## src/rtl/gpmc_target.sv

```systemverilog
// GPMC non-multiplexed asynchronous target: synchronises the pad strobes and
// turns each bus cycle into a single-beat register-bus access, stalling reads via wait.
module gpmc_target #(
    parameter int                    ADDR_WIDTH       = 16,
    parameter int                    DATA_WIDTH       = 16,
    parameter int                    CS_COUNT         = 8,
    parameter int                    CS_INDEX         = 0,
    parameter bit                    WAIT_ACTIVE_HIGH = 1'b1,
    parameter int                    TIMEOUT          = 255,
    parameter logic [DATA_WIDTH-1:0] TIMEOUT_DATA     = 16'hDEAD
) (
    input  logic                  clk,
    input  logic                  rst_n,
    input  logic [ADDR_WIDTH-1:0] gpmc_addr,
    input  logic [DATA_WIDTH-1:0] gpmc_data_i,
    output logic [DATA_WIDTH-1:0] gpmc_data_o,
    output logic                  gpmc_data_oe,
    input  logic [CS_COUNT-1:0]   gpmc_cs_n,
    input  logic                  gpmc_adv_n,
    input  logic                  gpmc_oe_n,
    input  logic                  gpmc_we_n,
    input  logic                  gpmc_be0_n,
    input  logic                  gpmc_be1_n,
    output logic                  gpmc_wait,
    output logic [ADDR_WIDTH-1:0] reg_addr,
    output logic                  reg_wr_en,
    output logic [DATA_WIDTH-1:0] reg_wr_data,
    output logic [1:0]            reg_be,
    output logic                  reg_rd_en,
    input  logic [DATA_WIDTH-1:0] reg_rd_data,
    input  logic                  reg_rd_valid,
    output logic                  proto_err
);

    localparam int CW = (TIMEOUT < 2) ? 1 : $clog2(TIMEOUT + 1);
    localparam int IW = ADDR_WIDTH + DATA_WIDTH + 2;

    typedef enum logic [2:0] {
        IDLE, ACTIVE, WRITE, RD_REQ, RD_WAIT, RD_DRIVE, DONE
    } state_t;

    // Strobes {cs, adv, oe, we} and the address/data/byte-enable bundle share
    // the same two-stage depth so captured values line up with the strobes.
    logic [1:0][3:0]    strb_q, strb_d;
    logic [1:0][IW-1:0] in_q, in_d;

    logic                  cs_n_s, adv_n_s, oe_n_s, we_n_s, be1_n_s, be0_n_s, sel;
    logic [ADDR_WIDTH-1:0] addr_s;
    logic [DATA_WIDTH-1:0] data_s;

    state_t                state_q, state_d;
    logic [ADDR_WIDTH-1:0] reg_addr_q, reg_addr_d;
    logic [DATA_WIDTH-1:0] wr_data_q, wr_data_d;
    logic [1:0]            be_q, be_d;
    logic                  wr_en_q, wr_en_d;
    logic                  perr_q, perr_d;
    logic [CW-1:0]         cnt_q, cnt_d;
    logic [DATA_WIDTH-1:0] data_o_q, data_o_d;
    logic                  stall;
    logic                  unused_cs;

    assign unused_cs = ^gpmc_cs_n;

    always_comb begin
        strb_d = {strb_q[0], {gpmc_cs_n[CS_INDEX], gpmc_adv_n, gpmc_oe_n, gpmc_we_n}};
        in_d   = {in_q[0], {gpmc_addr, gpmc_data_i, gpmc_be1_n, gpmc_be0_n}};
    end

    assign {cs_n_s, adv_n_s, oe_n_s, we_n_s}  = strb_q[1];
    assign {addr_s, data_s, be1_n_s, be0_n_s} = in_q[1];
    assign sel = ~cs_n_s;

    always_comb begin
        state_d    = state_q;
        reg_addr_d = reg_addr_q;
        wr_data_d  = wr_data_q;
        be_d       = be_q;
        wr_en_d    = 1'b0;
        perr_d     = 1'b0;
        cnt_d      = cnt_q;
        data_o_d   = data_o_q;

        if (sel && !adv_n_s) reg_addr_d = addr_s;

        case (state_q)
            IDLE: if (sel) state_d = ACTIVE;
            ACTIVE: begin
                if (!sel) begin
                    state_d = IDLE;
                end else if (!we_n_s && oe_n_s) begin
                    state_d   = WRITE;
                    wr_data_d = data_s;
                    be_d      = ~{be1_n_s, be0_n_s};
                end else if (!oe_n_s && we_n_s) begin
                    state_d = RD_REQ;
                end else if (!oe_n_s && !we_n_s) begin
                    perr_d  = 1'b1;
                    state_d = DONE;
                end
            end
            WRITE: begin
                // The cycle that sees the strobe release must not latch:
                // data may already be changing on the pads.
                if (we_n_s || !sel) begin
                    wr_en_d = 1'b1;
                    state_d = DONE;
                end else begin
                    wr_data_d = data_s;
                    be_d      = ~{be1_n_s, be0_n_s};
                end
            end
            RD_REQ: begin
                cnt_d   = CW'(TIMEOUT);
                state_d = RD_WAIT;
            end
            RD_WAIT: begin
                if (oe_n_s) begin
                    state_d = DONE;
                end else if (reg_rd_valid) begin
                    data_o_d = reg_rd_data;
                    state_d  = RD_DRIVE;
                end else if (cnt_q == '0) begin
                    data_o_d = TIMEOUT_DATA;
                    perr_d   = 1'b1;
                    state_d  = RD_DRIVE;
                end else begin
                    cnt_d = cnt_q - CW'(1);
                end
            end
            RD_DRIVE: if (oe_n_s) state_d = DONE;
            DONE: if (!sel && oe_n_s && we_n_s) state_d = IDLE;
            default: state_d = IDLE;
        endcase
    end

    always_ff @(posedge clk or negedge rst_n) begin
        if (!rst_n) begin
            strb_q     <= '1;
            in_q       <= '0;
            state_q    <= IDLE;
            reg_addr_q <= '0;
            wr_data_q  <= '0;
            be_q       <= '0;
            wr_en_q    <= 1'b0;
            perr_q     <= 1'b0;
            cnt_q      <= '0;
            data_o_q   <= '0;
        end else begin
            strb_q     <= strb_d;
            in_q       <= in_d;
            state_q    <= state_d;
            reg_addr_q <= reg_addr_d;
            wr_data_q  <= wr_data_d;
            be_q       <= be_d;
            wr_en_q    <= wr_en_d;
            perr_q     <= perr_d;
            cnt_q      <= cnt_d;
            data_o_q   <= data_o_d;
        end
    end

    // Stall starts as soon as the read strobe is seen and drops together with
    // the transition into RD_DRIVE, when gpmc_data_o gets its value.
    assign stall = (state_q == ACTIVE && sel && !oe_n_s && we_n_s) ||
                   (state_q == RD_REQ) || (state_q == RD_WAIT);

    assign gpmc_wait    = stall ^ ~WAIT_ACTIVE_HIGH;
    assign gpmc_data_oe = sel & ~oe_n_s & we_n_s;
    assign gpmc_data_o  = data_o_q;
    assign reg_addr     = reg_addr_q;
    assign reg_wr_en    = wr_en_q;
    assign reg_wr_data  = wr_data_q;
    assign reg_be       = be_q;
    assign reg_rd_en    = (state_q == RD_REQ);
    assign proto_err    = perr_q;

endmodule

```

## config.mk

```make
export PLATFORM = asap7
export DESIGN_NAME = gpmc_target
export DESIGN_NICKNAME = d
export VERILOG_FILES = /design/src/rtl/gpmc_target.sv
export SDC_FILE = /design/constraint.sdc
export NUM_CORES = 1
export LEC_CHECK = 0
export ABC_CLOCK_PERIOD_IN_PS = 320
export CORE_UTILIZATION = 45
export CORNER = TC
export DETAILED_ROUTE_END_ITERATION = 12
export DONT_BUFFER_PORTS = 1
export PLACE_DENSITY = 0.67
export SYNTH_ARGS = -nofsm -noshare
export SYNTH_HDL_FRONTEND = slang
export SYNTH_SLANG_ARGS = --single-unit
```

## constraint.sdc

```tcl
# times in ps, capacitances in fF
create_clock -name clk -period 320 [get_ports clk]
set_input_delay 32 -clock clk [delete_from_list [all_inputs] [get_ports clk]]
set_output_delay 32 -clock clk [all_outputs]
set_load 2 [all_outputs]
```

# ---- After elaboration in Yosys (flattened, before gate mapping)
# Cells that the tools add are included.
dict set report classes {
  n_mux 36
  n_div 0
  order_cmp 0
  eq_ne 18
  bitwise_logic 5
  mul 0
  reduce_logical 24
  n_addsub 1
  shifts 0
}
# op count
set op_table {}
lappend op_table {{$mux 16} 5}
lappend op_table {{$mux 3} 11}
lappend op_table {{$pmux 16 s2} 1}
lappend op_table {{$mux 8} 3}
lappend op_table {{$pmux 3 s7} 1}
lappend op_table {{$ne 2x2->1 const B} 10}
lappend op_table {{$pmux 8 s2} 1}
lappend op_table {{$eq 3x3->1 const B} 3}
lappend op_table {{$logic_and 1x1->1} 9}
lappend op_table {{$mux 1} 9}
lappend op_table {{$logic_not 8->1} 1}
lappend op_table {{$reduce_and 4->1} 2}
lappend op_table {{$sub 8x1->8 const B} 1}
lappend op_table {{$eq 3x2->1 const B} 2}
lappend op_table {{$mux 2} 3}
lappend op_table {{$reduce_and 6->1} 1}
lappend op_table {{$reduce_bool 2->1} 3}
lappend op_table {{$ne 5x5->1 const B} 1}
lappend op_table {{$ne 4x4->1 const B} 1}
lappend op_table {{$pmux 2 s2} 1}
lappend op_table {{$eq 3x1->1 const B} 1}
lappend op_table {{$logic_not 1->1} 3}
lappend op_table {{$logic_not 3->1} 1}
lappend op_table {{$logic_or 1x1->1} 3}
lappend op_table {{other kinds (5)} 7}
dict set report word_totals {
  input_bits 64
  latch_bits 0
  ramBits 0
  memories 0
  wordCells 96
  mem_bits_ro 0
  out_inout_bits 55
  regBits 139
}

# ---- Logic depth before layout (Yosys ltp)
# Gate-level depths: netlist (run 1).
dict set report logic_depth {
  ltp_word 7
  ltp_mapped 8
  depth_no_buf 5
}

# ---- Worst setup path after synthesis (run 1)
# No wires, ideal clock.
dict set report synth_path {
  path_type {reg-to-reg}
  start {reg state_q[0]}
  end {reg cnt_q[4]}
  arrival_ps 258.7
  path_stages_with_launch 7
  n_path_buf 1
  t_required_ps 292.3
  synth_period_minus_slack_ps 286.4
  setup_time_ps 27.7
  setup_slack_ps 33.6
  path_cell_list {DFFASRHQNx1 -> INVx1 -> OR5x2 -> OA21x2 -> BUFx6f -> AO21x1 -> AOI22x1}
}
dict set report synth_between {
  elab_chain_cells 3
  word_cells_on_any_way 8
  classes_between {eq/ne (5); mux (1); reduce/logical (2)}
}
# item line
set synth_lines {}
lappend synth_lines {{from (decl)} 51} ;# state_t state_q, state_d;
lappend synth_lines {{from (signal assigned)} 151} ;# state_q <= state_d;
lappend synth_lines {{$eq 3x3->1 / $eq 3x2->1 (equally long branches)} 85} ;# case (state_q)
lappend synth_lines {{$ne 2x2->1 (no source line) / $reduce_bool 2->1 (equally long branches)} n/a}
lappend synth_lines {{$reduce_and 4->1 (no source line)} n/a}
lappend synth_lines {{to (signal assigned)} 157} ;# cnt_q <= cnt_d;
lappend synth_lines {{to (decl)} 57} ;# logic [CW-1:0] cnt_q, cnt_d;
# Parallel ways exist; a longest one is shown, timed or not.
# A chain may end at the register's enable or synchronous reset.

# ---- Worst setup path in the final report (run 1)
dict set report layout_path {
  start {reg cnt_q[4]}
  end {reg data_o_q[1], in the netlist gpmc_data_o[1]}
}
dict set report layout_between {
  elab_chain_cells 3
}
# item line
set layout_lines {}
lappend layout_lines {{$logic_not 8->1} 122} ;# end else if (cnt_q == '0) begin
lappend layout_lines {{$reduce_bool 2->1 (no source line)} n/a}
lappend layout_lines {{$reduce_and 3->1 (no source line)} n/a}
lappend layout_lines {{to (signal assigned)} 158} ;# data_o_q <= data_o_d;
lappend layout_lines {{to (decl)} 58} ;# logic [DATA_WIDTH-1:0] data_o_q, data_o_d;
# No other way between the ends.

==> impl_metrics.env, run 1 <==
export IMPL_row_count=47
export IMPL_fin_area_um2=109
export IMPL_grt_pass1_wl_um=2200
export IMPL_routed_wl_um=1590
export IMPL_crit_path_end_kind="register"
export IMPL_diodes=0
export IMPL_place_area_um2=84.5
export IMPL_post_route_util_pct=66.3
export IMPL_final_max_slew_viol_count=0
export IMPL_critPathKind="register to register"
export IMPL_finalNetCount=909
export IMPL_synth_cells=434
export IMPL_finalSetupViolCount=0
export IMPL_setup_ws_ps=4.23
export IMPL_synth_area_um2=76.2
export IMPL_clock_skew_ps=5.07
export IMPL_clock_sinks=139
export IMPL_syn_avg_cell_area_um2=0.176
export IMPL_power_density_nw_per_um2=14500
export IMPL_fin_crit_sh_pct=98.7
export IMPL_portBuffers=0
export IMPL_ios=119
export IMPL_max_freq_mhz=3170
export IMPL_dp_slack_ps=24.6
export IMPL_die_y_um=15.0
export IMPL_path_cells="AND5x2, AND4x2, OAI21x1, AO32x1, BUFx2"
export IMPL_htree_levels=4
export IMPL_yosysSeqAreaShare_pct=69.1
export IMPL_wl_per_cell_um=1.67
export IMPL_cpPeakStageDelay_ps=71
export IMPL_required_ps=395
export IMPL_numCtsBuffers=17
export IMPL_die_x_um=15.0
export IMPL_remaining_drc_errors=0
export IMPL_drt_iter0_drc=136
export IMPL_hp_class="input pin to register"
export IMPL_total_power_uw=1580
export IMPL_vdd_ir_drop_max_mv=5.30
export IMPL_hold_viol=0
export IMPL_track_usage_pct=7.56
export IMPL_start_util_pct=46.4
export IMPL_synth_warnings=1
export IMPL_tightestPinTransition_ps=193
export IMPL_firstDrtPassIters=4
export IMPL_crit_fanout=16
export IMPL_cts_root_buffer="BUFx4"
export IMPL_ant_nets=0
export IMPL_grt_max_degree=95
export IMPL_overflow=0
export IMPL_leakage_uw=0.0705
export IMPL_cts_buffer_depth=2
export IMPL_relSlewSlack_pct=39.7
export IMPL_gp_congestion=0.544
export IMPL_fin_crit_ps=316
export IMPL_slowest_stage="DFFASRHQNx1"
export IMPL_vias=5545
export IMPL_clkTransAtPathRegs_ps=15
export IMPL_grt_pass1_vias=4682
export IMPL_worstSkewPairLatency_ps=83
export IMPL_outcome="finished, final reports clean"
export IMPL_yosysUniqueCellTypes=30
export IMPL_startpoint_type="register"
export IMPL_die_area_um2=225
export IMPL_maxCapViolCount=0
export IMPL_arrival_ps=391
export IMPL_finalHoldWorstSlack_ps=2.28
export IMPL_cts_tree="built"
export IMPL_viasPerCell=5.82
export IMPL_synth_seq_cells=139
export IMPL_core_area_um2=164
export IMPL_dp_hpwl_um=858
export IMPL_area_delta_synth_final_pct=43.0
export IMPL_drive_above_1_share_pct=40.9
report_power, final:
part	internal [uW]	switching, uW	total (uW)
registers	580	50.3	631
logic	206	252	458
clock network	278	215	493
total	1060	518	1580
synth_stat cells:
cell type / count / area, um2
AO21x1: 10 / 0.875
AO32x1: 6 / 0.700
AND2x2: 4 / 0.350
OAI21x1: 5 / 0.583
OR4x2: 1 / 0.117
OR4x1: 1 / 0.102
BUFx6f: 2 / 0.292
NAND3x1: 1 / 0.160
AND4x2: 3 / 0.350
BUFx3: 1 / 0.0875
AOI22x1: 14 / 2.04
OR5x2: 1 / 0.131
NOR3x1: 1 / 0.160
AND5x2: 1 / 0.292
NAND2x1: 22 / 1.92
BUFx2: 14 / 1.02
AOI21x1: 22 / 2.57
OA21x2: 26 / 2.65
BUFx4f: 2 / 0.233
OR2x2: 4 / 0.350
NOR2x1: 2 / 0.175
AO22x1: 1 / 0.131
INVx1: 117 / 5.12
OR3x1: 2 / 0.175
AND3x1: 24 / 2.10
TIEHIx1: 1 / 0.0437
NOR2x2: 1 / 0.146
OA211x2: 4 / 0.467
AND4x1: 2 / 0.204
DFFASRHQNx1: 139 / 52.7
registers in the layout (all words and copies together) (netlist names):
register	cells
addr_s	16
adv_n_s	1
be0_n_s	1
be1_n_s	1
cnt_q	8
cs_n_s	1
data_s	16
gpmc_data_o	16
in_d	34
oe_n_s	1
proto_err	1
reg_addr	16
reg_be	2
reg_wr_data	16
reg_wr_en	1
state_q	3
strb_d	4
strb_q	1
final cells by class:
class / instances / area (um2)
well taps: 94 / 2.74
clock buffers: 22 / 4.10
repair buffers: 273 / 20.3
inverters: 117 / 5.13
multi-input cells: 158 / 16.8
fillers: 697 / 55.4
clock inverters: 10 / 1.21
tie cells: 139 / 6.08
flip-flops and latches: 139 / 52.7
critical path, delay by kind of cell, from the launching register on:
kind | cells | cell delay (ps)
AOI/OAI and AO/OA | 2 | 111
and+or+nand+nor | 2 | 105
DFF | 1 | 71
buffers and inverters | 1 | 20
path summary, 6_finish.rpt:
check,end,start,cells past startpoint,slack (ps)
worst min-delay path,gpmc_data_o[9],reg_rd_data[9],5,2
worst max-delay path,gpmc_data_o[1],cnt_q[4],5,4
worst min register to register,addr_s[10],in_d[62],1,42
max in group asynchronous,gpmc_data_o[5],rst_n,5,157
worst max register to register,gpmc_data_o[1],cnt_q[4],5,4
min in group asynchronous,data_s[9],rst_n,4,18
through the flow:
step / std cells / TNS (ps)
after CTS: 831 / 0
final: 952 / 0
after global placement: 659 / 0
after floorplan: 572 / 0
after detailed placement: 659 / 0
after global routing: 952 / -0.301
cell families (layout without fill, tap and decap cells):
kind of cell	Yosys count	after routing	share of synthesized area, %
AND/OR/NAND/NOR	70	70	8.84
buffers and inverters	136	422	8.85
AO/OA/AOI/OAI	88	88	13.1
other	1	139	0.0574
flip-flops	139	139	69.1
timing repair:
item | CTS | global route
hold buffers | 139 | 117
pin swaps | 0 | 0
endpoints found under the setup margin | 1 | 2
setup buffers | 1 | 4
cloned | 0 | 0
hold endpoints to repair | 194 | 56
cells in the final DEF (no fill, tap or decap):
cell          count
AND2x2            4
AND3x1           24
AND4x1            2
AND4x2            3
AND5x2            1
AO21x1           10
AO22x1            1
AO32x1            6
AOI21x1          22
AOI22x1          14
BUFx10           18
BUFx2           257
BUFx3            16
BUFx4             1
BUFx6f            1
BUFx8             2
CKINVDCx6p67      1
DFFASRHQNx1     139
INVx1           116
INVx2             1
INVx3             1
INVx4             4
INVx5             2
INVx6             2
NAND2x1          22
NAND3x1           1
NOR2x1            2
NOR2x2            1
NOR3x1            1
OA211x2           4
OA21x2           26
OAI21x1           5
OR2x2             4
OR3x1             2
OR4x1             1
OR4x2             1
OR5x2             1
TIEHIx1         139
layer usage:
layer,GRT usage [%],wire length (um),vias to the layer above
M7,0,0,-
M2,14.8,497,3029
M1,-,-,2026
M6,0,0,0
M3,16.0,855,394
M5,3.46,100,0
M4,2.87,139,96
No activity file was read; power rests on OpenSTA's default activity.
==> run 2, diff against run 1 <==
--- a/config.mk
+++ b/config.mk
@@ -6,11 +6,13 @@
 export NUM_CORES = 1
 export LEC_CHECK = 0
 export ABC_CLOCK_PERIOD_IN_PS = 320
-export CORE_UTILIZATION = 45
+export CELL_PAD_IN_SITES_DETAIL_PLACEMENT = 1
+export CELL_PAD_IN_SITES_GLOBAL_PLACEMENT = 2
+export CORE_UTILIZATION = 43
 export CORNER = TC
 export DETAILED_ROUTE_END_ITERATION = 12
 export DONT_BUFFER_PORTS = 1
-export PLACE_DENSITY = 0.67
+export PLACE_DENSITY = 0.85
 export SYNTH_ARGS = -nofsm -noshare
 export SYNTH_HDL_FRONTEND = slang
 export SYNTH_SLANG_ARGS = --single-unit
==> constraint.sdc (replaced) <==
# times in ps, capacitances in fF
create_clock -name clk -period 320 [get_ports clk]
set_input_delay 64 -clock clk [delete_from_list [all_inputs] [get_ports clk]]
set_output_delay 64 -clock clk [all_outputs]
set_load 2 [all_outputs]
==> impl_metrics.env, run 2 (same netlist as run 1, synthesis figures left out) <==
export IMPL_grt_pass1_vias=5041
export IMPL_wl_m3_um=845
export IMPL_layout_common_cells="BUFx2, DFFASRHQNx1, TIEHIx1"
export IMPL_vdd_ir_drop_max_mv=4.18
export IMPL_crit_path_end_kind="output pin"
export IMPL_worstSkewPairLatency_ps=84
export IMPL_htree_levels=4
export IMPL_wl_m4_um=115
export IMPL_core_area_um2=176
export IMPL_clock_sinks=139
export IMPL_required_ps=256
export IMPL_wl_per_cell_um=1.77
export IMPL_violations="max-slew violations"
export IMPL_remaining_drc_errors=0
export IMPL_numCtsBuffers=17
export IMPL_area_delta_synth_final_pct=35.5
export IMPL_path_cells="INVx1, AND3x2, OA211x2, OR2x2"
export IMPL_critPathKind="register to output pin"
export IMPL_drive_above_1_share_pct=34.1
export IMPL_grt_max_degree=140
export IMPL_place_area_um2=84.6
export IMPL_layout_commonest_cell="BUFx2"
export IMPL_fin_area_um2=103
export IMPL_nFillCells=1182
export IMPL_reg2reg_to="reg_wr_data[14]"
export IMPL_cpLargestDelayFamily="flip-flops"
export IMPL_start_util_pct=43.4
export IMPL_cts_tree="built"
export IMPL_relSlewSlack_pct=-8.17
export IMPL_row_count=49
export IMPL_tightestPinTransition_ps=346
export IMPL_ant_nets=0
export IMPL_track_usage_pct=8.26
export IMPL_r2r_cells=7
export IMPL_fin_crit_ps=313
export IMPL_viasPerCell=5.76
export IMPL_multi_input_comb_area_um2=16.9
export IMPL_largest_register_ffs=34
export IMPL_finalHoldWorstSlack_ps=3.62
export IMPL_m2_length_um=484
export IMPL_dp_hpwl_um=918
export IMPL_outcome="finished with violations"
export IMPL_die_y_um=15.3
export IMPL_cts_root_buffer="BUFx4"
export IMPL_dp_slack_ps=14.5
export IMPL_routed_wl_um=1530
export IMPL_gp_congestion=0.545
export IMPL_highest_layer="M5"
export IMPL_die_x_um=15.3
export IMPL_overflow=0
export IMPL_vias=4956
export IMPL_reg2reg_setup_slack_ps=30
export IMPL_drt_iter0_drc=140
export IMPL_cts_buffer_depth=2
export IMPL_portBuffers=0
export IMPL_clock_skew_ps=5.27
export IMPL_fin_crit_sh_pct=97.8
export IMPL_hp_class="input pin to asynchronous set/reset pin"
export IMPL_die_area_um2=235
export IMPL_hold_viol=0
export IMPL_max_freq_mhz=3200
export IMPL_startpoint_type="register"
export IMPL_maxCapViolCount=0
export IMPL_leakage_uw=0.0653
export IMPL_cp_num_cells=4
export IMPL_cpPeakStageDelay_ps=63
export IMPL_crit_fanout=3
export IMPL_setup_ws_ps=7.07
export IMPL_path_buf_inv=1
export IMPL_worstReg2RegStart="state_q[0]"
export IMPL_power_density_nw_per_um2=15200
export IMPL_clkTransAtPathRegs_ps=15
export IMPL_diodes=0
export IMPL_slowest_stage="DFFASRHQNx1"
export IMPL_regArea_um2=52.7
export IMPL_finalNetCount=814
export IMPL_ios=119
export IMPL_final_max_slew_viol_count=35
export IMPL_firstDrtPassIters=2
export IMPL_rsz0062_at_grt="yes"
export IMPL_finalSetupViolCount=0
export IMPL_post_route_util_pct=58.8
export IMPL_arrival_ps=249
export IMPL_grt_pass1_wl_um=2420
run 2: changes by cell type in the layout (fill, tap and decap cells not counted), sizes merged:
cell and change:
CKINVDC +3, BUF -98
run 2: final cells by class:
class	instances	area share, %
Sequential cell	139	51.0
Multi-Input combinational cell	158	16.3
Timing Repair Buffer	178	13.3
Tie cell	139	5.89
Inverter	117	5.00
Clock buffer	19	3.63
Tap cell	98	2.77
Clock inverter	13	2.07
run 2: how the worst max path moves through the flow:
stage	start	to	slack (ps)
CTS	state_q[2]	gpmc_wait	0.8
floorplan	state_q[0]	cnt_q[4]	34
finish	strb_q[4]	gpmc_wait	7
global placement	state_q[2]	gpmc_data_o[4]	19
detailed placement	state_q[2]	gpmc_data_o[4]	15
global route	strb_q[4]	gpmc_wait	-5
run 2: through the flow:
step	total power (uW)	cells	setup TNS, ps
2_1_floorplan	954	572	0
3_3_place_gp	991	663	0
3_5_place_dp	1000	663	0
4_1_cts	1550	843	0
5_1_grt	1620	861	-7.89
6_report	1570	861	0
run 2: report_power, final:
part / internal [uW] / switching, uW / leakage, uW
Combinational: 199 / 250 / 0.0327
Clock: 266 / 226 / 0.00716
Sequential: 580 / 50.2 / 0.0254
Total: 1050 / 526 / 0.0653
run 2: routing by layer:
| metal | vias to the layer above | global-route usage (%) |
|---|---|---|
| M7 | - | 0 |
| M6 | 0 | 0 |
| M5 | 0 | 3.43 |
| M4 | 92 | 2.70 |
| M3 | 262 | 18.5 |
| M2 | 2766 | 15.7 |
| M1 | 1836 | - |
run 2: what timing repair did:
action | 4_1_cts | 5_1_grt
endpoints found under the hold margin | 193 | 31
pin swaps | 0 | 5
endpoints found under the setup margin | 2 | 3
hold buffers | 141 | 8
setup buffers | 7 | 10
